$ cat src/rtl/hz_stopwatch.sv
`default_nettype none
// +--------------------------------------------------------------------------+
// | Module      : hz_stopwatch                                               |
// | Description : BCD MM:SS stopwatch advanced by rising edges of a ~1 Hz    |
// |               level, with start/stop/clear control.                      |
// | Revision    : 1.0  initial release                                       |
// +--------------------------------------------------------------------------+
module hz_stopwatch #(
    parameter int MAX_MIN = 59,
    parameter int WRAP    = 1
) (
    input  logic       i_clk,
    input  logic       i_rst,
    input  logic       i_hz_clk,
    input  logic       i_start,
    input  logic       i_stop,
    input  logic       i_clear,
    output logic [3:0] o_sec_ones,
    output logic [3:0] o_sec_tens,
    output logic [3:0] o_min_ones,
    output logic [3:0] o_min_tens,
    output logic       o_tick,
    output logic       o_running,
    output logic       o_rollover
);

    localparam logic [1:0] c_STOPPED = 2'b00;
    localparam logic [1:0] c_RUNNING = 2'b01;
    localparam logic [1:0] c_PAUSED  = 2'b10;

    localparam logic [3:0] c_MAX_MIN_TENS = 4'(MAX_MIN / 10);
    localparam logic [3:0] c_MAX_MIN_ONES = 4'(MAX_MIN % 10);

    logic [1:0] r_state;
    logic [1:0] w_state_next;
    logic       r_hz_prev;
    logic       r_tick;
    logic       r_rollover;
    logic [3:0] r_sec_ones, r_sec_tens, r_min_ones, r_min_tens;
    logic [3:0] w_sec_ones, w_sec_tens, w_min_ones, w_min_tens;
    logic       w_rise;
    logic       w_count;
    logic       w_at_max;

    assign w_rise   = i_hz_clk & ~r_hz_prev;
    // Counting uses the pre-edge state, so a stop arriving with a rise still counts.
    assign w_count  = w_rise & (r_state == c_RUNNING) & ~i_clear;
    assign w_at_max = (r_sec_ones == 4'd9) && (r_sec_tens == 4'd5) &&
                      (r_min_ones == c_MAX_MIN_ONES) && (r_min_tens == c_MAX_MIN_TENS);

    always_comb begin
        w_state_next = r_state;
        if (i_clear) begin
            w_state_next = c_STOPPED;
        end else if (i_start && i_stop) begin
            w_state_next = r_state;
        end else if (i_start && (r_state != c_RUNNING)) begin
            w_state_next = c_RUNNING;
        end else if (i_stop && (r_state == c_RUNNING)) begin
            w_state_next = c_PAUSED;
        end
    end

    always_comb begin
        w_sec_ones = r_sec_ones;
        w_sec_tens = r_sec_tens;
        w_min_ones = r_min_ones;
        w_min_tens = r_min_tens;
        if (w_at_max) begin
            if (WRAP != 0) begin
                w_sec_ones = 4'd0;
                w_sec_tens = 4'd0;
                w_min_ones = 4'd0;
                w_min_tens = 4'd0;
            end
        end else if (r_sec_ones != 4'd9) begin
            w_sec_ones = r_sec_ones + 4'd1;
        end else begin
            w_sec_ones = 4'd0;
            if (r_sec_tens != 4'd5) begin
                w_sec_tens = r_sec_tens + 4'd1;
            end else begin
                w_sec_tens = 4'd0;
                if (r_min_ones != 4'd9) begin
                    w_min_ones = r_min_ones + 4'd1;
                end else begin
                    w_min_ones = 4'd0;
                    w_min_tens = (r_min_tens == 4'd9) ? 4'd0 : r_min_tens + 4'd1;
                end
            end
        end
    end

    always_ff @(posedge i_clk) begin
        r_hz_prev <= i_hz_clk;
        if (i_rst) begin
            r_state    <= c_STOPPED;
            r_tick     <= 1'b0;
            r_rollover <= 1'b0;
            r_sec_ones <= 4'd0;
            r_sec_tens <= 4'd0;
            r_min_ones <= 4'd0;
            r_min_tens <= 4'd0;
        end else begin
            r_state    <= w_state_next;
            r_tick     <= w_rise;
            r_rollover <= w_count & w_at_max;
            if (i_clear) begin
                r_sec_ones <= 4'd0;
                r_sec_tens <= 4'd0;
                r_min_ones <= 4'd0;
                r_min_tens <= 4'd0;
            end else if (w_count) begin
                r_sec_ones <= w_sec_ones;
                r_sec_tens <= w_sec_tens;
                r_min_ones <= w_min_ones;
                r_min_tens <= w_min_tens;
            end
        end
    end

    assign o_sec_ones = r_sec_ones;
    assign o_sec_tens = r_sec_tens;
    assign o_min_ones = r_min_ones;
    assign o_min_tens = r_min_tens;
    assign o_tick     = r_tick;
    assign o_running  = (r_state == c_RUNNING);
    assign o_rollover = r_rollover;

endmodule
`default_nettype wire
$ cat config.mk
export PLATFORM = ihp-sg13g2
export DESIGN_NAME = hz_stopwatch
export DESIGN_NICKNAME = d
export VERILOG_FILES = /design/src/rtl/hz_stopwatch.sv
export SDC_FILE = /design/constraint.sdc
export NUM_CORES = 1
export LEC_CHECK = 0
export BUFFER_PORTS_ARGS = -buffer_cell sg13g2_buf_4
export CAP_MARGIN = 20
export CORE_AREA = 35 35 98 101
export DETAILED_ROUTE_END_ITERATION = 10
export DIE_AREA = 0 0 133 136
export GPL_ROUTABILITY_DRIVEN = 0
export PLACE_DENSITY_LB_ADDON = 0.12
export SYNTH_ARGS = -nofsm -noshare
export SYNTH_HDL_FRONTEND = slang
export SYNTH_SLANG_ARGS = --single-unit
$ cat constraint.sdc
create_clock -name i_clk -period 1.4 [get_ports i_clk]
set_input_delay 0.14 -clock i_clk [delete_from_list [all_inputs] [get_ports i_clk]]
set_output_delay 0.14 -clock i_clk [all_outputs]
set_load 0.01 [all_outputs]
==> PnR_summary.wiki <==
{| class="wikitable"
! Metric !! Value
|-
| CP Max Fanout || 6
|-
| Ratio of routed vias to standard cells || 5.272
|-
| Clock transition at the register clock pins on the worst setup and hold paths after CTS || 0.07 ns
|-
| Worst path buffer plus inverter count || 3
|-
| Number of tapcells || 0
|-
| Cell count after synthesis || 124
|-
| Remaining antenna violation count || 0
|-
| Total global routing overflow || 0
|-
| Register-to-Register Path Depth || 5
|-
| Reported max-cap violation count || 0
|-
| Data required time at the worst endpoint || 1.46 ns
|-
| First drt pass iteration count || 4
|-
| Core Region || 3803 µm²
|-
| Critical path cell sequence || dlygate4sd3_1 > buf_4 > nand2b_1 > nor3_2 > buf_1 > and4_1 > nand2_1 > a221oi_1
|-
| Rel. slew slack || 0.9117
|-
| Vias in the first global route || around 990
|-
| Critical register-to-register path startpoint || o_sec_tens[1]
|-
| First-pass GRT wire length || 6.256 mm
|-
| Final hold violation count || 0
|-
| Number of antenna violations at the first check in global routing || 0
|-
| Count of pins over their slew limit || 0
|-
| Num CTS Buffers || 5
|-
| Largest net degree at the start of global routing || 9
|-
| Clock Latency Late Sink || 0.20 ns
|-
| Height of the chip || 136 µm
|-
| Clock Tree Buf Depth || 2
|-
| Global-route usage over all layers || 0.03149
|-
| Fin Clk Skew || 0.006271 ns
|-
| Filler cell count || 196
|-
| Unrepaired setup endpoints after global routing || false
|-
| Number of DRC violations after detailed-routing iteration 0 || 38
|-
| Delay of the slowest critical-path stage || 0.35 ns
|-
| Synth-to-layout area growth || 29.21%
|-
| Worst slack, placed || ~0.15 ns
|-
| Number of remaining DRC errors || 0
|-
| Max frequency || ~760 MHz
|-
| Cell variety after synth || 27
|-
| Average instance area after synthesis || roughly 16 µm²
|-
| Die W || 133 µm
|-
| Initial core utilization || 0.5324
|-
| IO Port Bufs || 24
|-
| Smallest hold slack || around 0.065 ns
|-
| Storage element area || 1029 µm²
|-
| Flop and latch count out of synthesis || 21
|-
| Die outline area || between 15000 and 20000 µm²
|-
| Final Setup Violations || 0
|-
| Data arrival at the endpoint of the critical path || 1.37 ns
|-
| Antenna cells || 0
|-
| Proportion of synthesized chip area in sequential cells || 0.5081
|-
| Pins over their fanout limit || 0
|-
| Summed instance area of the synthesized netlist || 2025 µm²
|-
| Startpoint-to-endpoint class of the critical path || in2reg
|-
| Critical path startpoint || i_hz_clk
|-
| Clock tree from TritonCTS || done
|-
| Maximum ir drop on the vdd rail || 3.844 mV
|-
| Half-perimeter wire length after detailed placement || 3.223 mm
|-
| Worst setup slack after layout || about 0.085 ns
|-
| Final wirelength || 3.970 mm
|-
| # nets final || 185
|-
| Shortest clock period the worst path allows after layout || 1.315 ns
|-
| Share of the clock period used by the worst path || 0.9390
|-
| WL/cell || 22.06 µm
|-
| Worst Tran Pin Value || 0.2215 ns
|-
| Hold crit path type || in2reg
|-
| Area used by multi-input combinational logic || 916.3 µm²
|-
| CP max stage cell || dlygate4sd3_1
|-
| Number of warnings printed during yosys synthesis || 1
|-
| Number of I/O pins || 25
|-
| Layout cell share with drive strength beyond 1 || 0.1889
|-
| Worst Hold Launch || i_rst
|-
| Gate family responsible for the most delay along the worst path || buffers and inverters
|-
| Category of the worst setup path launch point || primary input
|-
| Level count of the clock H-tree || 2
|-
| Levels on crit path || 8
|-
| CTS Root Buffer Type || buf_2
|-
| Leakage Power || 0.08705 µW
|-
| Outcome || finished clean
|-
| Placement Rows || 16
|-
| Sum of negative setup slack || 0 ns
|-
| Crit. End Element || register
|-
| Power per cell area || 401.2 nW/µm²
|-
| Cell depth of the worst hold path || 2
|-
| Post-CTS sizing || 0
|-
| Count of clock tree sinks || 21
|-
| Number of vias in the routed layout || between 900 and 1000
|}
[timing repair]
| action | 4_1_cts | 5_1_grt |
|---|---|---|
| endpoints found under the hold margin | 0 | 1 |
| setup buffers | 0 | 0 |
| hold buffers | 0 | 1 |
[power by group]
part / internal (µW) / switching [µW]
Clock: 77.8 / 132
Sequential: 807 / 0.842
Combinational: 13.4 / 18.6
Total: 898 / 151
[flip-flops by register name, summed over array words and instances, names as in the netlist]
register and cells:
o_sec_ones 4, o_rollover 1, o_min_tens 4, r_hz_prev 1
r_state 2, o_sec_tens 4, o_min_ones 4, o_tick 1
[cells in the mapped netlist, drive strengths merged]
cell type	instances	area share
dfrbpq	21	0.51
nand2b	5	0.022
buf	3	0.012
xor2	5	0.036
o21ai	4	0.018
inv	9	0.024
xnor2	2	0.014
a22oi	1	0.0054
nor2	16	0.057
or2	3	0.013
nor2b	5	0.022
and2	1	0.0045
nor4	3	0.027
a221oi	1	0.0072
nor3	5	0.030
and4	2	0.014
a21oi	9	0.043
or3	3	0.019
nand3	5	0.022
mux2	3	0.027
nand2	12	0.043
nand4	5	0.027
tiehi	1	0.0036
[final timing paths]
check | endpoint | slack [ns]
max | o_min_tens[2] | 0.09
max reg2reg | o_min_tens[1] | 0.14
min reg2reg | r_state[1] | 0.31
min | o_tick | 0.06
[cell type report]
type | count | area share
clock buffer | 5 | 0.01734
clock inverter | 3 | 0.006241
inverter | 9 | 0.01872
multi-input combinational | 90 | 0.3502
sequential | 21 | 0.3932
tie | 21 | 0.05825
timing repair buffer | 31 | 0.1560
[placed cells by master, fill, tap and decap left out, types with 3 or more instances in the layout]
cell,n
xor2_1,5
buf_4,24
mux2_1,3
or3_1,3
buf_1,6
nor2b_1,5
or2_1,3
nor3_1,3
buf_2,5
nand2_1,12
nand2b_1,5
nor2_1,16
inv_1,12
nand4_1,5
o21ai_1,4
a21oi_1,8
tiehi,21
nand3_1,5
dfrbpq_1,21
[worst register-to-register path: stages, from the launching register on]
cell and delay, ns:
dfrbpq_1 0.24, nand2b_1 0.17, nor4_2 0.21, nand4_1 0.25
mux2_1 0.18, nor2b_1 0.09
[per-layer routing]
| layer | wire [µm] | global-route usage | vias to the layer above | share of wire |
|---|---|---|---|---|
| Metal4 | 65 | 0 | 0 | 0.016 |
| Metal5 | 0 | 0 | - | 0 |
| Metal2 | 2230 | 0.08469 | 411 | 0.56 |
| Metal3 | 1675 | 0.04593 | 15 | 0.42 |
| Metal1 | - | - | 523 | - |
[metrics by stage]
step	area, µm²	std cells	util	power [µW]
2_1_floorplan	2170	144	-	838.2
3_3_place_gp	2538	171	0.6675	852.0
3_5_place_dp	2538	171	0.6675	852.8
4_1_cts	2600	179	0.6837	1051
5_1_grt	2616	180	0.6880	1083
6_report	2616	180	0.6880	1050
[cells by family (layout without fill, tap and decap cells)]
group	count (synthesis)	count (layout)	synth area share
buffers and inverters	12	48	0.03584
flip-flops	21	21	0.5081
AND/OR/NAND/NOR	65	65	0.3020
XOR/XNOR	7	7	0.05018
other	1	21	0.003584
multiplexers	3	3	0.02688
AO/OA/AOI/OAI	15	15	0.07346
Power figures use the tool's default switching activity.
